File: config.mk
export PLATFORM = asap7
export DESIGN_NAME = button_event
export DESIGN_NICKNAME = d
export VERILOG_FILES = /design/src/rtl/button_pkg.sv /design/src/rtl/rise_detect.sv /design/src/rtl/button_event.sv
export SDC_FILE = /design/constraint.sdc
export NUM_CORES = 1
export LEC_CHECK = 0
export ABC_CLOCK_PERIOD_IN_PS = 210
export BUFFER_PORTS_ARGS = -buffer_cell BUFx4_ASAP7_75t_R
export CAP_MARGIN = 25
export CELL_PAD_IN_SITES_DETAIL_PLACEMENT = 0
export CELL_PAD_IN_SITES_GLOBAL_PLACEMENT = 1
export CORE_MARGIN = 1
export CORE_UTILIZATION = 44
export CORNER = BC
export CTS_CLUSTER_SIZE = 25
export DETAILED_ROUTE_END_ITERATION = 10
export HOLD_SLACK_MARGIN = 15.0
export PLACE_DENSITY = 0.85
export SLEW_MARGIN = 15
export SYNTH_ARGS = -nofsm -noshare
export SYNTH_HDL_FRONTEND = slang
export SYNTH_HIERARCHICAL = 1
export SYNTH_MINIMUM_KEEP_SIZE = 0
export SYNTH_SLANG_ARGS = --single-unit
File: constraint.sdc
# times in ps, capacitances in fF
create_clock -name clk -period 210 [get_ports clk]
set_input_delay 10.5 -clock clk [delete_from_list [all_inputs] [get_ports clk]]
set_output_delay 10.5 -clock clk [all_outputs]
set_load 2 [all_outputs]
File: src/rtl/button_pkg.sv
// Shared definitions for button event decoding: FSM state encoding and
// default hold/repeat timings shared with the stopwatch top.
package button_pkg;

    typedef enum logic [1:0] {
        ST_IDLE    = 2'd0,
        ST_PRESSED = 2'd1,
        ST_HELD    = 2'd2
    } btn_state_t;

    localparam int HOLD_CYCLES_DEF   = 50_000_000;
    localparam int REPEAT_CYCLES_DEF = 10_000_000;

endpackage

File: src/rtl/rise_detect.sv
// Rising-edge detector on an already-synchronous level. The history register
// resets high so a level that is already high at reset never reports an edge.
module rise_detect (
    input  logic clk,
    input  logic rst_n,
    input  logic level,
    output logic rise
);

    logic prev_reg;

    always_ff @(posedge clk) begin
        if (!rst_n) begin
            prev_reg <= 1'b1;
        end else begin
            prev_reg <= level;
        end
    end

    assign rise = level & ~prev_reg;

endmodule

File: src/rtl/button_event.sv
// Debounced button level to registered press/release/long-press/repeat strobes.
// release and repeat are language keywords, so those ports are btn_release/btn_repeat.
module button_event
    import button_pkg::*;
#(
    parameter int HOLD_CYCLES   = HOLD_CYCLES_DEF,
    parameter int REPEAT_CYCLES = REPEAT_CYCLES_DEF,
    parameter int CNT_W         = 32
) (
    input  logic clk,
    input  logic rst_n,
    input  logic btn_level,
    input  logic en,
    output logic press,
    output logic btn_release,
    output logic long_press,
    output logic btn_repeat,
    output logic held
);

    localparam logic [CNT_W-1:0] HOLD_LAST   = CNT_W'(HOLD_CYCLES - 1);
    localparam logic [CNT_W-1:0] REPEAT_LAST = CNT_W'(REPEAT_CYCLES - 1);
    localparam logic [CNT_W-1:0] CNT_ONE     = CNT_W'(1);

    btn_state_t       state_reg;
    logic [CNT_W-1:0] cnt_reg;
    logic             rise;

    rise_detect u_rise_detect (
        .clk   (clk),
        .rst_n (rst_n),
        .level (btn_level),
        .rise  (rise)
    );

    always_ff @(posedge clk) begin
        if (!rst_n) begin
            state_reg   <= ST_IDLE;
            cnt_reg     <= '0;
            press       <= 1'b0;
            btn_release <= 1'b0;
            long_press  <= 1'b0;
            btn_repeat  <= 1'b0;
            held        <= 1'b0;
        end else begin
            press       <= 1'b0;
            btn_release <= 1'b0;
            long_press  <= 1'b0;
            btn_repeat  <= 1'b0;
            if (!en) begin
                // Disabling abandons any hold silently: no release is reported.
                state_reg <= ST_IDLE;
                cnt_reg   <= '0;
                held      <= 1'b0;
            end else begin
                unique case (state_reg)
                    ST_IDLE: begin
                        if (rise) begin
                            press     <= 1'b1;
                            cnt_reg   <= '0;
                            state_reg <= ST_PRESSED;
                            held      <= 1'b1;
                        end else begin
                            held <= 1'b0;
                        end
                    end
                    ST_PRESSED: begin
                        if (!btn_level) begin
                            btn_release <= 1'b1;
                            state_reg   <= ST_IDLE;
                            held        <= 1'b0;
                        end else if (cnt_reg == HOLD_LAST) begin
                            long_press <= 1'b1;
                            cnt_reg    <= '0;
                            state_reg  <= ST_HELD;
                            held       <= 1'b1;
                        end else begin
                            cnt_reg <= cnt_reg + CNT_ONE;
                            held    <= 1'b1;
                        end
                    end
                    ST_HELD: begin
                        if (!btn_level) begin
                            btn_release <= 1'b1;
                            state_reg   <= ST_IDLE;
                            held        <= 1'b0;
                        end else if (cnt_reg == REPEAT_LAST) begin
                            btn_repeat <= 1'b1;
                            cnt_reg    <= '0;
                            held       <= 1'b1;
                        end else begin
                            cnt_reg <= cnt_reg + CNT_ONE;
                            held    <= 1'b1;
                        end
                    end
                    default: begin
                        state_reg <= ST_IDLE;
                        cnt_reg   <= '0;
                        held      <= 1'b0;
                    end
                endcase
            end
        end
    end

endmodule

After elaboration in Yosys (flattened, before gate mapping) --
Index checks and enable logic that the tools add are counted.
Storage, ports and cells: register bits after elaboration 40, bits in latches 0, memory bits (writable) 0, bits in read-only memories 0, bits of input ports 4, output and inout bits 5, word-level logic and storage cells 46, memories kept 0
Operators by class: add/subtract/negate cells 1, multiply operators 0, divide/modulo/power cells 0, order comparisons 0, equal/unequal tests 9, shift-type cells 0, multiplexer cells 17, bitwise operators 2, reductions and logical operators 9
Operator list (count):
- $mux W32 | 5
- $pmux W32 S3 | 1
- $add A32 B1 Y32 const B | 1
- $eq A32 B24 Y1 const B | 1
- $eq A32 B26 Y1 const B | 1
- $reduce_and A3 Y1 | 4
- $mux W2 | 4
- $ne A2 B2 Y1 const B | 4
- $reduce_and A4 Y1 | 2
- $pmux W2 S3 | 1
- $mux W1 | 5
- $ne A3 B3 Y1 const B | 1
- $eq A2 B1 Y1 const B | 1
- $eq A2 B2 Y1 const B | 1
- $logic_not A2 Y1 | 1
- $pmux W1 S2 | 1
- $reduce_and A2 Y1 | 1
- $reduce_or A2 Y1 | 1
- $and A1 B1 Y1 | 1
- $not A1 Y1 | 1

Longest topological paths before layout --
Gate-level depths: netlist (run 1).
depth after elaboration 4, mapped depth 8, mapped depth without buffers 7

Hierarchy --
Netlist (run 1), hierarchy kept.
By module, submodules not included:
- button_event | instances 1, cells each 206, area an instance 27.308 sq um, sequential area each 11.372 sq um
- rise_detect | instances 1, cells each 4, area an instance 0.642 sq um, sequential area each 0.292 sq um

Worst setup path after synthesis (run 1) --
Ideal clock, no wire load.
path type register to register, start register cnt_reg[5], end register cnt_reg[28], setup time 15.0 ps, data arrival time 218.7 ps, data required time 195.0 ps, setup slack -23.7 ps, cell stages (with the launch flop) 8, buffers on the path 1, clock period less this slack 233.7 ps, cell sequence DFFHQNx1 -> OR4x1 -> OR3x1 -> OR3x1 -> BUFx6f -> OR4x1 -> XOR2x2 -> AND2x2
Between the ends: longest elaborated chain between the ends 4, elaborated cells between the ends (all ways) 8, those cells by class 1 x add/sub; 2 x eq/ne; 5 x mux
Ends and longest elaborated chain:
- start: declaration | line button_event.sv:26 | logic [CNT_W-1:0] cnt_reg;
- start signal: assignment | line button_event.sv:78 | cnt_reg <= cnt_reg + CNT_ONE;
- start signal: assignment | line button_event.sv:92 | cnt_reg <= cnt_reg + CNT_ONE;
- $add A32 B1 Y32, or another cell as far along | line button_event.sv:78, button_event.sv:92
- $mux W32 (on tied branches) | line button_event.sv:87, button_event.sv:72
- $mux W32 (on tied branches) | line button_event.sv:83, button_event.sv:68
- $pmux W32 S3 (*) | line button_event.sv:56 | unique case (state_reg)
Mark *: on every way between the ends. The rest lies on a longest branch, timed or not. The select of a mux whose other input is x is not followed. A chain may end at the register's enable or synchronous reset.

Final worst setup path (run 1) --
start register cnt_reg[8], end register cnt_reg[28]
Same word-level chain as after synthesis.

==> flow_metrics.tcl, run 1 <==
set metrics [dict create \
    p_clk_share_pct 42.5 \
    vias_per_cell 6.294 \
    synth.area.top_cells "DFFHQNx1, AND3x1, OAI21x1, OR4x1, AND2x2" \
    criticalPathCategory "flop to flop" \
    grt_busiest_layer "M2" \
    grt.m3_usage_pct 13.23 \
    ys_seq_area_share_pct 41.73 \
    cts_buffer_depth 2 \
    core-area_sq_um 62.15 \
    ys_ff_latch 40 \
    path_clk_slew_ps 29 \
    final_area_sq_um 37.31 \
    syn_to_final_growth_pct 33.49 \
    dr.pass1.iters 3 \
    rsz0062_at_grt "true" \
    cts_made_buffers 5 \
    ys_async_sr_fraction_pct 0 \
    clk_latency_ps 41 \
    setup_violations 22 \
    die-area_sq_um 99.40 \
    dpl_cell_area_sq_um 34.63 \
    grt_use_total_pct 6.715 \
    hold_path_end "state_reg[1]$_SDFFE_PN0P_" \
    p_leak_nw 28.16 \
    netSwitchingPower_mw 0.1169 \
    io_buffers 8 \
    largest_reg_flops 32 \
    io_pins 9 \
    h-tree-depth 2 \
    regToRegStartpoint "cnt_reg[8]$_SDFFE_PN0P_" \
    yosysTopAreaCell "DFFHQNx1" \
    status "finished, violations left" \
    syn_area_per_cell_sq_um 0.1331 \
    switching_share_pct 21.28 \
    ys_types 28 \
    cp.required_ps 244 \
    drt_iter0_drc 58 \
    die_h_um 9.970 \
    slew_headroom_pct 88.67 \
    period_share_pct 104.0 \
    powerDensity_mw_per_mm2 14730 \
    cts_tree "built" \
    synth.most_common_cell "DFFHQNx1" \
    yosys_warnings 33 \
    arrival_ps 252 \
    hold_depth 5 \
    power_mw 0.5496 \
    layout-drive-gt1-share_pct 46.37 \
    start_util_pct 44.97 \
    via_count 2184 \
    worstSetupStartpointType "flop" \
    postSynthCellCount 210 \
    synth.top_cell.area_share_pct 41.73 \
    drt_wl_total_um 522 \
    cts_root_buf "BUFx2" \
    ant_nets 0 \
    seq_power_share_pct 52.2 \
    nFillCells 320 \
    slew_violations 0 \
    vdd_drop_max_mv 5.952 \
    hp-start "rst_n" \
    drc 0 \
    post_drt_wl_per_cell_um 1.504 \
    yosys_most_used_dff "DFFHQNx1" \
    syn_area_sq_um 27.95 \
    fmax_mhz 4580 \
    gr-usage-m2_pct 15.80 \
    critical_path.max_fanout 8 \
    worstRegToRegCells 7 \
    synth.top_cells.by_count "DFFHQNx1, AND3x1, INVx1" \
    violations "negative setup slack" \
    skew_ps 3.881 \
    gp_congestion 0.5181 \
    internal_power_mw 0.4326 \
    hold_violations 0 \
    syn-num-nets 214 \
    cts.sinks 40 \
    grt_pass1_vias 2002 \
    grt_pass1_wl_um 870 \
    gr-usage-m4_pct 1.767 \
    grt_start_max_net_pins 14 \
    r2r_slack_ps -8 \
    diodes 0 \
    die_w_um 9.970 \
    min_period_ps 218.4 \
    worstSetupEndpointType "flop" \
    grt.overflow.total 0 \
    maxCapViolations 0 \
    rr_endpoint "cnt_reg[28]$_SDFFE_PN0P_" \
    worst_slew_pin_slew_ps 36.25 \
    worstHoldPathType "primary input to flop" \
    nNetsFinal 292 \
    pwr-share-comb_pct 5.4 \
    dp_hpwl_um 368.6 \
    setup_slack_ps -8.362 \
    rows 29 \
]
cells in the final DEF, fill, tap and decap left out, drive strengths merged:
cell type,instances
OA211,9
DFFHQN,40
AND3,24
NOR3,1
OAI21,13
XOR2,6
AND4,9
OR2,9
XNOR2,3
OAI22,1
AOI211,1
NAND2,14
AND2,14
OR5,4
OA21,3
BUF,84
AO21,4
NOR2,4
AND5,2
OR3,12
OR4,13
INV,19
repair_timing:
item,in CTS,in global routing
hold buffers,10,0
setup endpoints to repair,31,30
cloned,1,0
endpoints found under the hold margin,8,0
setup buffers,1,5
resized for setup,1,6
pin swaps,7,6
metal layers:
metal | vias up | part of all wire, % | wire length, um
M4 | 6 | 8.0 | 42
M7 | - | 0 | 0
M1 | 900 | - | -
M2 | 1184 | 42 | 218
M5 | 0 | 1.5 | 8
M3 | 94 | 48 | 253
M6 | 0 | 0 | 0
through the flow:
step | hold WS [ps] | std cells | utilization, % | setup slack [ps] | TNS, ps
final | 25.80 | 347 | 60.03 | -8.362 | -78.79
after global routing | 26.06 | 347 | 60.03 | -15.19 | -244.0
after global placement | 25.65 | 322 | 55.71 | -13.12 | -195.6
after CTS | 24.17 | 342 | 59.02 | -9.324 | -90.96
after floorplan | 4.862 | 210 | - | -21.24 | -178.0
after detailed placement | 25.53 | 322 | 55.71 | -12.10 | -243.9
critical path, stage by stage, from the launching register on:
cell and delay, ps:
DFFHQNx1 42, OR4x1 31, OR3x1 21, OR3x1 24, BUFx3 20, OR4x1 32
XOR2x2 27, AND2x2 14
cell type report:
cell class              count  area [sq um]  area share (%)
inverters                  18        0.8165           2.188
repair buffers             77         6.998           18.76
clock inverters             1       0.07290          0.1954
multi-input cells         146         15.03           40.29
well taps                  58         1.691           4.533
clock buffers               7         1.035           2.775
flip-flops and latches     40         11.66           31.26
power groups by stage:
stage          sequential [mW]  combinational, mW  clock, mW
3_3_place_gp             0.298             0.0225          0
6_report                 0.287             0.0295      0.233
2_1_floorplan            0.298             0.0134          0
4_1_cts                  0.287             0.0274      0.234
3_5_place_dp             0.298             0.0225          0
5_1_grt                  0.287             0.0306      0.244
how the worst max path moves through the flow:
stage	start	to	slack [ps]	cells past startpoint
2_1_floorplan	cnt_reg[5]$_SDFFE_PN0P_	cnt_reg[28]$_SDFFE_PN0P_	-21	7
3_3_place_gp	cnt_reg[8]$_SDFFE_PN0P_	cnt_reg[21]$_SDFFE_PN0P_	-13	7
3_5_place_dp	cnt_reg[8]$_SDFFE_PN0P_	cnt_reg[21]$_SDFFE_PN0P_	-12	7
4_1_cts	cnt_reg[8]$_SDFFE_PN0P_	cnt_reg[28]$_SDFFE_PN0P_	-9	7
5_1_grt	cnt_reg[7]$_SDFFE_PN0P_	cnt_reg[28]$_SDFFE_PN0P_	-15	7
6_report	cnt_reg[8]$_SDFFE_PN0P_	cnt_reg[28]$_SDFFE_PN0P_	-8	7
cell families after synthesis:
| logic type | Yosys count | share of synthesized area, % |
|---|---|---|
| compound gates | 30 | 12.26 |
| xor+xnor | 9 | 5.269 |
| simple gates | 106 | 35.63 |
| buf+inv | 25 | 5.112 |
| flops | 40 | 41.73 |
Note: power is estimated with default switching activity, not from simulation.
==> run 2, diff against run 1 <==
--- a/config.mk
+++ b/config.mk
@@ -5,19 +5,20 @@
 export SDC_FILE = /design/constraint.sdc
 export NUM_CORES = 1
 export LEC_CHECK = 0
+export ABC_AREA = 1
 export ABC_CLOCK_PERIOD_IN_PS = 210
 export BUFFER_PORTS_ARGS = -buffer_cell BUFx4_ASAP7_75t_R
 export CAP_MARGIN = 25
 export CELL_PAD_IN_SITES_DETAIL_PLACEMENT = 0
 export CELL_PAD_IN_SITES_GLOBAL_PLACEMENT = 1
 export CORE_MARGIN = 1
-export CORE_UTILIZATION = 44
+export CORE_UTILIZATION = 45
 export CORNER = BC
 export CTS_CLUSTER_SIZE = 25
 export DETAILED_ROUTE_END_ITERATION = 10
 export HOLD_SLACK_MARGIN = 15.0
-export PLACE_DENSITY = 0.85
-export SLEW_MARGIN = 15
+export PLACE_DENSITY = 0.86
+export SLEW_MARGIN = 5
 export SYNTH_ARGS = -nofsm -noshare
 export SYNTH_HDL_FRONTEND = slang
 export SYNTH_HIERARCHICAL = 1
==> run 2 against run 1 <==
Net effect:
- clock skew rose by 0.095 ps
- largest power group unchanged
- first-iteration DRC count fell by 50%
- clock power fell by 37%
- the flow now finishes without violations
- largest cell class unchanged
- combinational power rose by 47%
- critical path depth rose by 2
- power fell by 13%
- synthesized area rose by 35%
==> flow_metrics.tcl, run 2 <==
set metrics [dict create \
    ys_types 28 \
    status "finished clean" \
    io_buffers 8 \
    syn_area_per_cell_sq_um 0.1313 \
    min_period_ps 205.2 \
    crit_buf_inv 1 \
    slew_headroom_pct 79.83 \
    setup_violations 0 \
    grt_pass1_vias 2128 \
    final_cell_mix "NAND2x1, DFFHQNx1, NOR2x1, BUFx3, NOR2x2" \
    grt.overflow.total 0 \
    powerDensity_mw_per_mm2 10650 \
    regToRegStartpoint "cnt_reg[0]$_SDFFE_PN0P_" \
    cts.sinks 40 \
    final_common_cell "NAND2x1" \
    period_share_pct 97.71 \
    slew_violations 0 \
    arrival_ps 237 \
    hold_depth 4 \
    skew_ps 3.976 \
    syn-num-nets 291 \
    path_clk_slew_ps 29 \
    syn_area_sq_um 37.69 \
    r2r_slack_ps 5 \
    cts_buffer_depth 2 \
    grt_use_total_pct 5.673 \
    yosys_warnings 33 \
    cp.required_ps 242 \
    gp_congestion 0.5413 \
    synthXorXnorAreaFrac_pct 7.311 \
    rows 33 \
    io_pins 9 \
    syn_to_final_growth_pct 18.80 \
    rr_endpoint "cnt_reg[24]$_SDFFE_PN0P_" \
    path_cells "NOR2x1 > NAND2x1 > NOR2x1 > NAND2x1 > NOR3x1 > OAI21x1 > OAI21x1 > BUFx10 > NOR2x2" \
    rsz0062_at_grt "true" \
    pre_cts_slack_ps 4.006 \
    worstHoldPathType "primary input to flop" \
    cts_root_buf "BUFx2" \
    die-area_sq_um 124.3 \
    largest_reg_flops 32 \
    ys_seq_area_share_pct 30.95 \
    multi_input_area_sq_um 23.65 \
    ant_nets 0 \
    worstRegToRegCells 9 \
    synth.area.top_cells "DFFHQNx1, NOR2x2, NAND2x1, NOR2x1, OAI21x1" \
    yosysTopAreaCell "DFFHQNx1" \
    post_drt_wl_per_cell_um 1.354 \
    p_leak_nw 29.68 \
    max_stage_delay_ps 44 \
    grt_start_max_net_pins 14 \
    synth_fa_ha_area_share_pct 0 \
    synth.top_cells.by_count "DFFHQNx1, NAND2x1, NOR2x1" \
    synth.top_cell.area_share_pct 30.95 \
    cts_tree "built" \
    criticalPathCategory "flop to flop" \
    postSynthCellCount 287 \
    start_util_pct 46.63 \
    grt_pass1_wl_um 902 \
    critical_path.max_fanout 7 \
    clk_latency_ps 40 \
    crit_family "simple AND/OR/NAND/NOR gates" \
    worstSetupStartpointType "flop" \
    crit_start "cnt_reg[0]$_SDFFE_PN0P_" \
    layout-drive-gt1-share_pct 43.06 \
    worstSetupEndpointType "flop" \
    vias_per_cell 5.585 \
    die_h_um 11.15 \
    slowest_stage "DFFHQNx1" \
    nFillCells 406 \
    dr.pass1.iters 2 \
    seqCellArea_sq_um 11.72 \
    hold_violations 0 \
    drt_iter0_drc 29 \
    core-area_sq_um 80.83 \
    whs_ps 17.93 \
    vdd_drop_max_mv 2.491 \
    drt_wl_total_um 558 \
    synth_compound_area_share_pct 8.665 \
    cts_made_buffers 5 \
    drc 0 \
    setup_slack_ps 4.819 \
    yosys_most_used_dff "DFFHQNx1" \
    tns_ps 0 \
    via_count 2301 \
    dp_hpwl_um 453.2 \
    nNetsFinal 349 \
    hp-start "en" \
    h-tree-depth 2 \
    ys_async_sr_fraction_pct 0 \
    hold_path_end "long_press$_SDFF_PN0_" \
    maxCapViolations 0 \
    ys_ff_latch 40 \
    die_w_um 11.15 \
    diodes 0 \
    postLayoutCoreUtil_pct 55.39 \
    synth-simple-area-share_pct 46.31 \
    worst_slew_pin_slew_ps 64.53 \
    synth_comb_area_leader "simple AND/OR/NAND/NOR gates" \
    fmax_mhz 4874 \
]
[run 2: cell count changes after synthesis, moves of 5 or more]
cell     previous run  this run
XNOR2x2             1         7
OR4x1              13         3
OR3x1              12         0
NOR3x1              1         6
AND3x1             24         8
OAI21x1            13        20
NOR2x1              4        36
INVx1              17        30
NAND2x1            13        40
OA211x2             8         0
NAND3x1             0         5
NOR2x2              0        33
[run 2: final cells by class]
cell class,count,area share [%]
repair buffers,56,11.72
clock inverters,1,0.2279
clock buffers,7,1.140
inverters,34,3.614
flip-flops and latches,40,26.18
well taps,66,4.298
multi-input cells,208,52.82
[run 2: cells by family (layout without fill, tap and decap cells)]
kind of cell              Yosys count  count (layout)
xor gates and xnor gates           17              17
DFF                                40              40
AOI/OAI and AO/OA                  29              29
and+or+nand+nor                   162             162
buffers and inverters              39              98
[run 2: per-layer routing]
layer	global-route usage, %	vias up	routed length, um
M3	11.75	50	277
M2	13.06	1239	251
M5	1.459	0	8
M1	-	1000	-
M7	0	-	0
M4	1.110	12	21
M6	0	0	0
[run 2: repair_timing]
| action | CTS | global route |
|---|---|---|
| hold buffers | 8 | 0 |
| setup buffers | 0 | 4 |
| setup endpoints to repair | 0 | 28 |
| gates resized for setup | 0 | 11 |
| hold endpoints to repair | 8 | 0 |
[run 2: how the worst max path moves through the flow]
| stage | endpoint | slack [ps] | depth (start not counted) |
|---|---|---|---|
| floorplan | cnt_reg[15]$_SDFFE_PN0P_ | -12 | 8 |
| global placement | cnt_reg[29]$_SDFFE_PN0P_ | 6 | 8 |
| detailed placement | cnt_reg[29]$_SDFFE_PN0P_ | 4 | 8 |
| CTS | cnt_reg[15]$_SDFFE_PN0P_ | 5 | 8 |
| global route | cnt_reg[20]$_SDFFE_PN0P_ | -4 | 9 |
| finish | cnt_reg[24]$_SDFFE_PN0P_ | 5 | 9 |
[run 2: stage by stage]
| stage | std cells | power [mW] | instance area [sq um] |
|---|---|---|---|
| 2_1_floorplan | 287 | 0.3310 | 37.76 |
| 3_3_place_gp | 390 | 0.3352 | 42.72 |
| 3_5_place_dp | 390 | 0.3355 | 42.72 |
| 4_1_cts | 406 | 0.4757 | 43.92 |
| 5_1_grt | 412 | 0.4882 | 44.78 |
| 6_report | 412 | 0.4769 | 44.78 |
[run 2: report_power, final]
group / switching (mW) / leakage [nW] / internal (mW)
Sequential: 0.000629 / 6.76 / 0.286
Combinational: 0.0264 / 22.5 / 0.0171
Clock: 0.0979 / 0.386 / 0.0486
[run 2: worst register-to-register path: cells and delay by family, from the launching register on]
family,cells,stage delay [ps]
buffers and inverters,1,29
DFF,1,44
AOI/OAI and AO/OA,2,34
and+or+nand+nor,6,89
